`src/rtl/nv_nvdla_mcif_read_ig_os_sched.sv`:
```
// MCIF read-ingress scheduler: WRR arbitration of NUM_REQ read streams
// onto one AR path, throttled by an outstanding-read limit.
// Ports:
//   nvdla_core_clk/rstn   clock, async active-low reset
//   req_valid/ready/pd    per-requester request handshake and payload
//   reg2dp_rd_weight      per-requester WRR weight (0 acts as 1)
//   reg2dp_rd_os_cnt      outstanding limit minus 1
//   eg2ig_axi_vld         one read retired by egress
//   sched_req_*           registered granted request to downstream
//   os_cnt/os_full        outstanding count and limit-reached flag
module nv_nvdla_mcif_read_ig_os_sched #(
  parameter int NUM_REQ = 10,
  parameter int PD_W    = 75
) (
  input  logic                    nvdla_core_clk,
  input  logic                    nvdla_core_rstn,
  input  logic [NUM_REQ-1:0]      req_valid,
  output logic [NUM_REQ-1:0]      req_ready,
  input  logic [NUM_REQ*PD_W-1:0] req_pd,
  input  logic [NUM_REQ*8-1:0]    reg2dp_rd_weight,
  input  logic [7:0]              reg2dp_rd_os_cnt,
  input  logic                    eg2ig_axi_vld,
  output logic                    sched_req_valid,
  input  logic                    sched_req_ready,
  output logic [PD_W-1:0]         sched_req_pd,
  output logic [3:0]              sched_req_id,
  output logic [8:0]              os_cnt,
  output logic                    os_full
);

  logic [3:0] cur;
  logic [7:0] credit;
  logic       load_en;
  logic       grant_en;
  logic       hit;
  logic       found;
  logic [3:0] gnt_id;
  logic [7:0] gnt_w;
  logic [8:0] limit;
  int         idx;

  assign limit    = {1'b0, reg2dp_rd_os_cnt} + 9'd1;
  assign os_full  = (os_cnt >= limit);
  assign load_en  = !sched_req_valid || sched_req_ready;
  assign grant_en = load_en && !os_full && (|req_valid);

  // Stay on the current requester while it has burst credit,
  // otherwise scan forward from cur+1, visiting cur itself last.
  assign hit = req_valid[cur] && (credit != 8'd0);

  always_comb begin
    gnt_id = cur;
    found  = hit;
    idx    = 0;
    for (int i = 1; i <= NUM_REQ; i++) begin
      idx = int'(cur) + i;
      if (idx >= NUM_REQ) idx = idx - NUM_REQ;
      if (!found && req_valid[idx]) begin
        found  = 1'b1;
        gnt_id = 4'(idx);
      end
    end
  end

  assign gnt_w = reg2dp_rd_weight[int'(gnt_id)*8 +: 8];

  always_comb begin
    req_ready = '0;
    for (int i = 0; i < NUM_REQ; i++)
      req_ready[i] = grant_en && (int'(gnt_id) == i);
  end

  always_ff @(posedge nvdla_core_clk or negedge nvdla_core_rstn) begin
    if (!nvdla_core_rstn) begin
      cur    <= 4'(NUM_REQ - 1);
      credit <= 8'd0;
    end else if (grant_en) begin
      cur <= gnt_id;
      if (hit)
        credit <= credit - 8'd1;
      else if (gnt_w == 8'd0)
        credit <= 8'd0;
      else
        credit <= gnt_w - 8'd1;
    end
  end

  always_ff @(posedge nvdla_core_clk or negedge nvdla_core_rstn) begin
    if (!nvdla_core_rstn) begin
      sched_req_valid <= 1'b0;
      sched_req_pd    <= '0;
      sched_req_id    <= 4'd0;
    end else if (grant_en) begin
      sched_req_valid <= 1'b1;
      sched_req_pd    <= req_pd[int'(gnt_id)*PD_W +: PD_W];
      sched_req_id    <= gnt_id;
    end else if (sched_req_ready) begin
      sched_req_valid <= 1'b0;
    end
  end

  // Count is reserved at grant; a retire with no grant saturates at 0.
  always_ff @(posedge nvdla_core_clk or negedge nvdla_core_rstn) begin
    if (!nvdla_core_rstn) begin
      os_cnt <= 9'd0;
    end else if (grant_en && !eg2ig_axi_vld) begin
      os_cnt <= os_cnt + 9'd1;
    end else if (!grant_en && eg2ig_axi_vld) begin
      if (os_cnt != 9'd0) os_cnt <= os_cnt - 9'd1;
    end
  end

endmodule

```
`config.mk`:
```
export PLATFORM = asap7
export DESIGN_NAME = nv_nvdla_mcif_read_ig_os_sched
export DESIGN_NICKNAME = d
export VERILOG_FILES = /design/src/rtl/nv_nvdla_mcif_read_ig_os_sched.sv
export SDC_FILE = /design/constraint.sdc
export NUM_CORES = 1
export LEC_CHECK = 0
export BUFFER_PORTS_ARGS = -buffer_cell BUFx4_ASAP7_75t_R
export CAP_MARGIN = 20
export CORE_AREA = 2 2 30.3 30.5
export CORNER = BC
export CTS_BUF_LIST = BUFx8_ASAP7_75t_R BUFx16f_ASAP7_75t_R
export CTS_CLUSTER_DIAMETER = 50
export CTS_CLUSTER_SIZE = 20
export DETAILED_ROUTE_END_ITERATION = 10
export DIE_AREA = 0 0 32.3 32.5
export HOLD_SLACK_MARGIN = 15.0
export PLACE_DENSITY = 0.65
export REMOVE_ABC_BUFFERS = 1
export SYNTH_ARGS = -nofsm -noshare
export SYNTH_HDL_FRONTEND = slang
export SYNTH_SLANG_ARGS = --single-unit
```
`constraint.sdc`:
```
# times in ps, capacitances in fF
create_clock -name nvdla_core_clk -period 580 [get_ports nvdla_core_clk]
set_clock_uncertainty 5 [all_clocks]
set_input_delay 87 -clock nvdla_core_clk [delete_from_list [all_inputs] [get_ports nvdla_core_clk]]
set_output_delay 87 -clock nvdla_core_clk [all_outputs]
set_load 1 [all_outputs]
```
==> impl_metrics.env, run 1 <==
export IMPL_ant_nets=0
export IMPL_ys_flop_type="DFFASRHQNx1"
export IMPL_p_sw_share_pct=45.2
export IMPL_total_power_mw=5.41
export IMPL_yosysTopAreaCell="AO21x1"
export IMPL_fin_nets=3921
export IMPL_asyncSetResetFlopFracSynth_pct=100
export IMPL_fmax_mhz=1760
export IMPL_r2r_start="cur[0]"
export IMPL_syn_to_final_growth_pct=46.3
export IMPL_netlist_instances=2118
export IMPL_drc=0
export IMPL_power_frac_comb_pct=91.0
export IMPL_setup_reg_to_reg_worst_slack_ps=14
export IMPL_cts_tree="built"
export IMPL_dp_hpwl_mm=10.2
export IMPL_power_frac_seq_pct=5.6
export IMPL_portBuffers=951
export IMPL_grt_usage_pct=13.2
export IMPL_reg2reg_depth=18
export IMPL_fin_crit_ps=568
export IMPL_rows=104
export IMPL_drive_above_1_share_pct=59.6
export IMPL_worstHoldStart="sched_req_id[3]"
export IMPL_first_pass_iters=5
export IMPL_numCtsBuffers=9
export IMPL_cts_root_buf="BUFx8"
export IMPL_drv_cap=0
export IMPL_cts_hold_buf=0
export IMPL_die_y_um=32.5
export IMPL_dpl_instance_area_um2=333
export IMPL_ir_drop_v=0.00596
export IMPL_power_leakage_nw=228
export IMPL_synth_seq_area_share_pct=16.3
export IMPL_status="finished, final reports clean"
export IMPL_maxSlewViolCount=0
export IMPL_yosysTopAreaCellShare_pct=20.0
export IMPL_grt_pass1_vias=23745
export IMPL_die_w_um=32.3
export IMPL_grt_pass1_wl_mm=16.5
export IMPL_drt_wl_total_mm=12.2
export IMPL_ys_ff_latch=99
export IMPL_power_switching_mw=2.44
export IMPL_critPathCaptureType="output pin"
export IMPL_synth_area_top_cells="AO21x1, AND2x2, DFFASRHQNx1"
export IMPL_r2r_end="sched_req_pd[20]"
export IMPL_rsz0062_at_grt="false"
export IMPL_whs_ps=35.3
export IMPL_critPathMaxStageDelay_ps=47
export IMPL_die_area_um2=1050
export IMPL_worstPathMaxFanout=36
export IMPL_min_to="sched_req_id[3]"
export IMPL_num_antenna_cells=0
export IMPL_final_area_um2=337
export IMPL_setup_viol=0
export IMPL_hold_path_depth=1
export IMPL_crit_chain="BUFx6f -> AND2x4 -> AO21x1 -> AO22x1 -> OR3x1 -> AND2x2 -> OR5x2 -> NOR3x2 -> AO221x1 -> XNOR2x2 -> BUFx6f -> BUFx3 -> BUFx10 -> AND4x1 -> BUFx4"
export IMPL_crit_arrival_ps=476
export IMPL_cts_clk_slew_worst_paths_ps=14
export IMPL_gp_congestion=0.626
export IMPL_yosysWarnings=1
export IMPL_intPower_mw=2.96
export IMPL_hold_path_class="reg2reg"
export IMPL_grt_max_degree=129
export IMPL_clock_power_share_pct=3.4
export IMPL_setup_slack_ps=12.0
export IMPL_pre_cts_slack_ps=-15.7
export IMPL_yosysUniqueCellTypes=47
export IMPL_synth_area_per_cell_um2=0.109
export IMPL_worstPathRequired_ps=488
export IMPL_cts_htree_levels=3
export IMPL_vias_per_cell=8.02
export IMPL_crit_buf_inv=5
export IMPL_ios=952
export IMPL_crit_type="reg2out"
export IMPL_crit_family="simple AND/OR/NAND/NOR gates"
export IMPL_via_count=26707
export IMPL_max_slew_margin_pct=22.4
export IMPL_worst_pin_slew_ps=248
export IMPL_start_kind="register"
export IMPL_syn_area_um2=231
export IMPL_n_fill_cell=4374
export IMPL_start_util_pct=29.1
export IMPL_worstSkewPairLatency_ps=46
export IMPL_final_hold_viol_count=0
export IMPL_p_per_area_nw_per_um2=16000
export IMPL_period_share_pct=97.9
export IMPL_utilization_pct=42.5
export IMPL_clockBufferDepth=2
export IMPL_grt_overflow_total=0
export IMPL_cpMaxStageDelayCell="DFFASRHQNx1"
export IMPL_cts_sinks=99
export IMPL_wl_per_cell_um=3.67
export IMPL_cpMostUsedCell="BUFx6f"
export IMPL_floorplan_core_area_um2=793
export IMPL_drtIter0Drc=884
## worst register-to-register path, delay by kind of cell (launching register included)
kind | cells | stage delay, ps
AO/OA/AOI/OAI | 7 | 162
XOR/XNOR | 1 | 31
buffers and inverters | 4 | 100
flip-flops | 1 | 47
AND/OR/NAND/NOR | 6 | 217
## worst max-delay path by stage
stage / startpoint / to / slack, ps / cells past startpoint
floorplan: cur[3] / credit[2] / -419 / 16
global placement: reg2dp_rd_os_cnt[1] / os_cnt[7] / -17 / 24
detailed placement: reg2dp_rd_os_cnt[1] / os_cnt[7] / -16 / 24
CTS: cur[1] / req_ready[8] / 2 / 15
global route: cur[0] / req_ready[1] / 2 / 15
finish: cur[0] / req_ready[1] / 12 / 15
## power by group through the flow
stage	Combinational (mW)	Clock, mW	Sequential (mW)
3_3_place_gp	4.82	0	0.309
2_1_floorplan	4.19	0	0.317
4_1_cts	4.84	0.187	0.305
6_report	4.92	0.183	0.305
5_1_grt	5.09	0.196	0.308
3_5_place_dp	4.81	0	0.310
## cell usage in the layout (no fill, tap or decap), types with 29 or more instances in the layout
| master | count |
|---|---|
| DFFASRHQNx1 | 99 |
| BUFx3 | 81 |
| TIEHIx1 | 99 |
| OA211x2 | 175 |
| OR3x1 | 29 |
| INVx1 | 111 |
| AO21x1 | 526 |
| BUFx4 | 951 |
| AO221x1 | 160 |
| AND3x1 | 45 |
| OA21x2 | 39 |
| NAND2x1 | 40 |
| AND2x2 | 466 |
## metal layers
layer	up-vias	track usage, %	wire [um]
M1	9546	-	-
M2	13891	25.7	3770
M3	2540	21.6	4710
M4	720	8.73	2130
M5	10	10.5	1600
M6	0	0	0
M7	-	0	0
## area by class of cell
| type | count | area, um^2 | share of cell area [%] |
|---|---|---|---|
| Multi-Input combinational cell | 1687 | 173 | 51.1 |
| Timing Repair Buffer | 1057 | 108 | 32.1 |
| Sequential cell | 99 | 37.5 | 11.1 |
| Tap cell | 261 | 7.61 | 2.26 |
| Inverter | 112 | 4.94 | 1.47 |
| Tie cell | 99 | 4.33 | 1.28 |
| Clock buffer | 10 | 1.75 | 0.519 |
| Clock inverter | 6 | 0.481 | 0.143 |
## cell usage after synthesis (5+ instances only)
cell type,count
AO221x1,161
DFFASRHQNx1,99
AOI22x1,6
AND3x1,47
AO32x1,15
AND2x2,468
XNOR2x2,19
AOI221x1,6
OR4x1,14
OA22x2,5
OA21x2,39
BUFx2,211
OR2x2,13
OR3x1,30
AND4x1,16
INVx1,111
AO21x1,526
NAND2x1,41
OA211x2,175
OAI21x1,20
AOI21x1,14
NOR2x1,16
AO22x1,5
XOR2x2,5
## per-stage QoR
step | TNS, ps | std cells
after floorplan | -33497 | 1997
after global placement | -32.0 | 3301
after detailed placement | -31.2 | 3301
after CTS | 0 | 3319
after global routing | 0 | 3331
final | 0 | 3331
## kinds of logic (layout without fill, tap and decap cells)
family | after synthesis | after routing | synth area share (%)
DFF | 99 | 99 | 16.3
xor gates and xnor gates | 24 | 24 | 1.67
adders and majority gates | 4 | 4 | 0.354
and+or+nand+nor | 664 | 664 | 25.9
buffers and inverters | 331 | 1185 | 9.26
other | 1 | 99 | 0.0190
AOI/OAI and AO/OA | 995 | 995 | 46.5
## flip-flops by register name, summed over array words and instances, names as in the netlist
name	flops
credit	8
cur	4
os_cnt	9
sched_req_id	2
sched_req_pd	75
sched_req_valid	1
## repair_timing
| action | in CTS | in global routing |
|---|---|---|
| setup buffers | 2 | 11 |
| gates resized for setup | 6 | 16 |
| gates cloned | 0 | 0 |
| endpoints found under the setup margin | 8 | 17 |
| pin swaps | 3 | 6 |
No activity file was read; power rests on OpenSTA's default activity.
==> inputs of run 2 (changes only) <==
- BUFFER_PORTS_ARGS: -buffer_cell BUFx4_ASAP7_75t_R -> unset
- DONT_BUFFER_PORTS: unset -> 1
- PLACE_DENSITY: 0.65 -> 0.53
- SKIP_CTS_REPAIR_TIMING: unset -> 1
==> run 2 against run 1 <==
Compared with the run above:
- critical path type is now reg2reg
- worst hold slack worse by 11 ps
- fmax down 3.9%
- sequential share of layout area up 4.4 points
- design area down 28%
- wire length down 13%
- largest cell class unchanged
- the flow now finishes with violations (negative setup slack)
- flip-flop and latch count unchanged
- register-to-register slack worse by 25 ps
- global-route usage down 1.9 points
- utilization down 12 points
- die area unchanged
- count of clock-buffer cells in the layout unchanged
==> impl_metrics.env, run 2 (synthesis results as in run 1) <==
export IMPL_setup_tns_ps=-97.1
export IMPL_cts_clk_slew_worst_paths_ps=23
export IMPL_top_register="sched_req_pd"
export IMPL_fin_crit_ps=591
export IMPL_crit_chain="BUFx6f -> BUFx6f -> XNOR2x2 -> AND2x2 -> OA21x2 -> AO221x2 -> AOI21x1 -> OR5x2 -> NOR3x2 -> AO221x2 -> XNOR2x2 -> BUFx6f -> BUFx3 -> BUFx24 -> BUFx4f -> AND2x2 -> AO21x1 -> AO221x1 -> OA211x2 -> AO21x1"
export IMPL_violations="negative setup slack"
export IMPL_worstPathRequired_ps=618
export IMPL_reg_top3="sched_req_pd: 75 flops, os_cnt: 9 flops, credit: 8 flops"
export IMPL_cts_sinks=99
export IMPL_drive_above_1_share_pct=41.8
export IMPL_fin_nets=2974
export IMPL_worst_pin_slew_ps=263
export IMPL_largest_reg_flops=75
export IMPL_clockBufferDepth=2
export IMPL_cts_root_buf="BUFx8"
export IMPL_syn_to_final_growth_pct=4.92
export IMPL_start_kind="register"
export IMPL_die_area_um2=1050
export IMPL_vias_per_cell=9.41
export IMPL_numCtsBuffers=9
export IMPL_first_pass_iters=8
export IMPL_gp_congestion=0.641
export IMPL_cts_tree="built"
export IMPL_drc=0
export IMPL_drtIter0Drc=832
export IMPL_mostFrequentLayoutCell="AO21x1"
export IMPL_portBuffers=0
export IMPL_ant_nets=0
export IMPL_grt_pass1_vias=19786
export IMPL_worstSkewPairLatency_ps=50
export IMPL_status="complete, but fails checks"
export IMPL_wl_per_cell_um=4.46
export IMPL_crit_type="reg2reg"
export IMPL_crit_arrival_ps=630
export IMPL_max_slew_margin_pct=17.9
export IMPL_fmax_mhz=1690
export IMPL_critPathMaxStageDelay_ps=45
export IMPL_cts_htree_levels=3
export IMPL_reg2reg_depth=20
export IMPL_cpMaxStageDelayCell="OR5x2"
export IMPL_rows=104
export IMPL_grt_overflow_total=0
export IMPL_grt_max_degree=100
export IMPL_setup_viol=15
export IMPL_hold_path_class="in2async"
export IMPL_rsz0062_at_grt="true"
export IMPL_period_share_pct=102
export IMPL_dp_hpwl_mm=8.81
export IMPL_maxSlewViolCount=0
export IMPL_floorplan_core_area_um2=793
export IMPL_critPathCaptureType="register"
export IMPL_setup_slack_ps=-11.2
export IMPL_start_util_pct=29.1
export IMPL_ios=952
export IMPL_grt_usage_pct=11.4
export IMPL_layout_common_cells="AO21x1, AND2x2, OA211x2, AO221x1, INVx1"
export IMPL_grt_pass1_wl_mm=14.2
export IMPL_worstPathMaxFanout=93
export IMPL_drt_wl_total_mm=10.6
export IMPL_final_hold_viol_count=0
export IMPL_via_count=22438
export IMPL_die_y_um=32.5
export IMPL_die_w_um=32.3
export IMPL_num_antenna_cells=0
export IMPL_cpMostUsedCell="BUFx6f"
export IMPL_drv_cap=0
## run 2: path summary, 6_finish.rpt
kind / startpoint / endpoint / slack (ps)
setup / recovery: cur[0] / sched_req_pd[1] / -11
hold / removal: nvdla_core_rstn / os_cnt[6] / 24
setup reg to reg: cur[0] / sched_req_pd[1] / -11
hold reg to reg: sched_req_id[0] / sched_req_id[0] / 35
max in group asynchronous: nvdla_core_rstn / sched_req_pd[25] / 450
min in group nvdla_core_clk: sched_req_id[0] / sched_req_id[0] / 35
## run 2: final cells by class
type	instances	area, um^2
fill	3717	551
multi-input combinational	1688	173
sequential	99	37.5
timing repair buffer	109	12.0
tap	261	7.61
inverter	112	4.93
tie	99	4.33
clock buffer	10	1.75
clock inverter	6	1.09
## run 2: per-stage QoR
| stage | util, % | setup WS (ps) | instance area [um^2] | hold slack, ps | instances |
|---|---|---|---|---|---|
| 3_5_place_dp | 29.7 | 0.925 | 236 | 35.0 | 2345 |
| 2_1_floorplan | - | -419 | 218 | 33.1 | 1997 |
| 5_1_grt | 30.5 | -2.47 | 242 | 15.5 | 2384 |
| 4_1_cts | 30.1 | -36.6 | 239 | 19.3 | 2361 |
| 3_3_place_gp | 29.7 | 1.13 | 236 | 34.6 | 2345 |
| 6_report | 30.5 | -11.2 | 242 | 24.3 | 2384 |
## run 2: per-layer routing
metal | routed length (um) | GRT usage (%) | share of wire (%)
M6 | 41 | 0.434 | 0.39
M5 | 1290 | 8.14 | 12
M4 | 1930 | 9.27 | 18
M2 | 3060 | 19.9 | 29
M7 | 0 | 0 | 0
M3 | 4320 | 19.4 | 41
## run 2: critical path, delay by kind of cell, from the launching register on
kind / cells / cell delay [ps]
AO/OA/AOI/OAI: 8 / 168
flip-flops: 1 / 43
XOR/XNOR: 2 / 65
buffers and inverters: 6 / 147
AND/OR/NAND/NOR: 4 / 95
Power of run 2 is not shown: default switching activity piles up to over one toggle a cycle in this logic, so the estimate is an artifact.
==> inputs of run 3 (changes only) <==
- BUFFER_PORTS_ARGS: unset -> -buffer_cell BUFx4_ASAP7_75t_R
- DONT_BUFFER_PORTS: 1 -> unset
- PLACE_DENSITY: 0.53 -> 0.65
==> run 3 against run 2 <==
Compared with the run above:
- worst hold slack gained 11 ps
- flip-flop and latch count is the same
- critical path type unchanged
- count of clock-buffer cells in the layout is the same
- die area is the same
- non-clock buffer count grew 947
- cell count grew 40%
- fmax grew 3.5%
- the run now ends clean
- critical path depth shrank 2
- sequential share of layout area shrank 4.4 points
- register-to-register slack gained 20 ps
- first-iteration DRC count grew 3.8%
==> impl_metrics.env, run 3 (synthesis results as in run 1) <==
export IMPL_period_share_pct=98.5
export IMPL_cts_htree_levels=3
export IMPL_crit_type="reg2reg"
export IMPL_setup_viol=0
export IMPL_clockBufferDepth=2
export IMPL_cts_clk_slew_worst_paths_ps=15
export IMPL_portBuffers=951
export IMPL_whs_ps=35.3
export IMPL_worstHoldStart="sched_req_id[0]"
export IMPL_wl_per_cell_um=3.67
export IMPL_hold_path_class="reg2reg"
export IMPL_power_leakage_nw=228
export IMPL_maxSlewViolCount=0
export IMPL_r2r_start="cur[0]"
export IMPL_drtIter0Drc=864
export IMPL_critPathMaxStageDelay_ps=47
export IMPL_die_y_um=32.5
export IMPL_worstPathRequired_ps=617
export IMPL_setup_reg_to_reg_worst_slack_ps=9
export IMPL_drv_cap=0
export IMPL_via_count=26629
export IMPL_worstSkewPairLatency_ps=46
export IMPL_max_slew_margin_pct=19.9
export IMPL_fin_crit_ps=571
export IMPL_worst_pin_slew_ps=256
export IMPL_dp_hpwl_mm=10.2
export IMPL_fin_cells=3331
export IMPL_dpl_cell_count=3301
export IMPL_drt_wl_total_mm=12.2
export IMPL_status="finished, final reports clean"
export IMPL_total_power_mw=5.41
export IMPL_power_frac_seq_pct=5.6
export IMPL_rows=104
export IMPL_hold_path_depth=1
export IMPL_setup_tns_ps=0
export IMPL_cpMaxStageDelayCell="DFFASRHQNx1"
export IMPL_die_area_um2=1050
export IMPL_final_hold_viol_count=0
export IMPL_floorplan_core_area_um2=793
export IMPL_dpl_instance_area_um2=333
export IMPL_cts_root_buf="BUFx8"
export IMPL_syn_to_final_growth_pct=46.3
export IMPL_grt_usage_pct=13.2
export IMPL_mostFrequentLayoutCell="BUFx4"
export IMPL_r2r_end="sched_req_pd[20]"
export IMPL_layout_common_cells="BUFx4, AO21x1, AND2x2, OA211x2, AO221x1"
export IMPL_gp_congestion=0.626
export IMPL_drive_above_1_share_pct=59.6
export IMPL_reg2reg_depth=18
export IMPL_ir_drop_v=0.00599
export IMPL_pre_cts_slack_ps=-15.7
export IMPL_drc=0
export IMPL_cts_sinks=99
export IMPL_setup_slack_ps=8.95
export IMPL_die_w_um=32.3
export IMPL_cts_tree="built"
export IMPL_fin_nets=3921
export IMPL_grt_max_degree=129
export IMPL_crit_arrival_ps=608
export IMPL_grt_pass1_wl_mm=16.5
export IMPL_utilization_pct=42.6
export IMPL_start_util_pct=29.1
export IMPL_min_to="sched_req_id[0]"
export IMPL_first_pass_iters=7
export IMPL_fmax_mhz=1750
export IMPL_clock_power_share_pct=3.4
export IMPL_vias_per_cell=7.99
export IMPL_critPathCaptureType="register"
export IMPL_num_antenna_cells=0
export IMPL_top_register="sched_req_pd"
export IMPL_power_switching_mw=2.45
export IMPL_numCtsBuffers=9
export IMPL_rsz0062_at_grt="false"
export IMPL_power_frac_comb_pct=91.0
export IMPL_ios=952
export IMPL_largest_reg_flops=75
export IMPL_cpMostUsedCell="BUFx6f"
export IMPL_n_fill_cell=4374
export IMPL_final_area_um2=337
export IMPL_p_per_area_nw_per_um2=16000
export IMPL_grt_overflow_total=0
export IMPL_start_kind="register"
export IMPL_p_sw_share_pct=45.2
export IMPL_worstPathMaxFanout=75
export IMPL_crit_chain="BUFx6f -> AND2x4 -> AO21x1 -> AO22x1 -> OR3x1 -> AND2x2 -> OR5x2 -> NOR3x2 -> AO221x1 -> XNOR2x2 -> BUFx6f -> BUFx3 -> BUFx6f -> AND2x4 -> AO221x1 -> OA211x2 -> OA211x2 -> AO21x1"
export IMPL_grt_pass1_vias=23730
export IMPL_intPower_mw=2.97
export IMPL_reg_top3="sched_req_pd: 75 flops, os_cnt: 9 flops, credit: 8 flops"
export IMPL_ant_nets=0
==> run 3: cell count changes in the layout (fill, tap and decap cells not counted), moves of 3 or more <==
cell     previous run  this run
BUFx4               0       951
BUFx4f              4         0
BUFx12f             3         0
INVx3               0         3
INVx4               1         4
INVx5               3         0
==> run 3: cell type report <==
| type | count | area [um^2] | area share, % |
|---|---|---|---|
| Clock inverter | 6 | 0.481 | 0.143 |
| Timing Repair Buffer | 1056 | 108 | 32.0 |
| Clock buffer | 10 | 1.75 | 0.518 |
| Tie cell | 99 | 4.33 | 1.28 |
| Multi-Input combinational cell | 1688 | 173 | 51.2 |
| Inverter | 112 | 4.94 | 1.46 |
| Tap cell | 261 | 7.61 | 2.26 |
| Sequential cell | 99 | 37.5 | 11.1 |
==> run 3: how the worst max path moves through the flow <==
stage / startpoint / end / slack [ps]
floorplan: cur[3] / credit[2] / -419
global placement: reg2dp_rd_os_cnt[1] / os_cnt[7] / -17
detailed placement: reg2dp_rd_os_cnt[1] / os_cnt[7] / -16
CTS: cur[0] / req_ready[3] / -13
global route: cur[0] / req_ready[1] / 2
finish: cur[0] / sched_req_pd[20] / 9
==> run 3: layer usage <==
metal  part of all wire [%]  global-route usage, %  wire length, um
M4                       17                   8.75             2080
M6                        0                      0                0
M2                       31                   25.6             3820
M7                        0                      0                0
M3                       39                   21.6             4730
M5                       13                   10.5             1610
==> run 3: power by group through the flow <==
stage | registers (mW) | clock network [mW] | logic, mW
after CTS | 0.305 | 0.187 | 4.82
after detailed placement | 0.310 | 0 | 4.81
after global placement | 0.309 | 0 | 4.82
after floorplan | 0.317 | 0 | 4.19
after global routing | 0.308 | 0.196 | 5.09
final | 0.305 | 0.183 | 4.92
==> run 3: worst max-delay path, delay by kind of cell, from the launching register on <==
kind,cells,cell delay [ps]
simple gates,6,165
compound gates,7,161
buf+inv,4,87
flops,1,47
xor+xnor,1,31
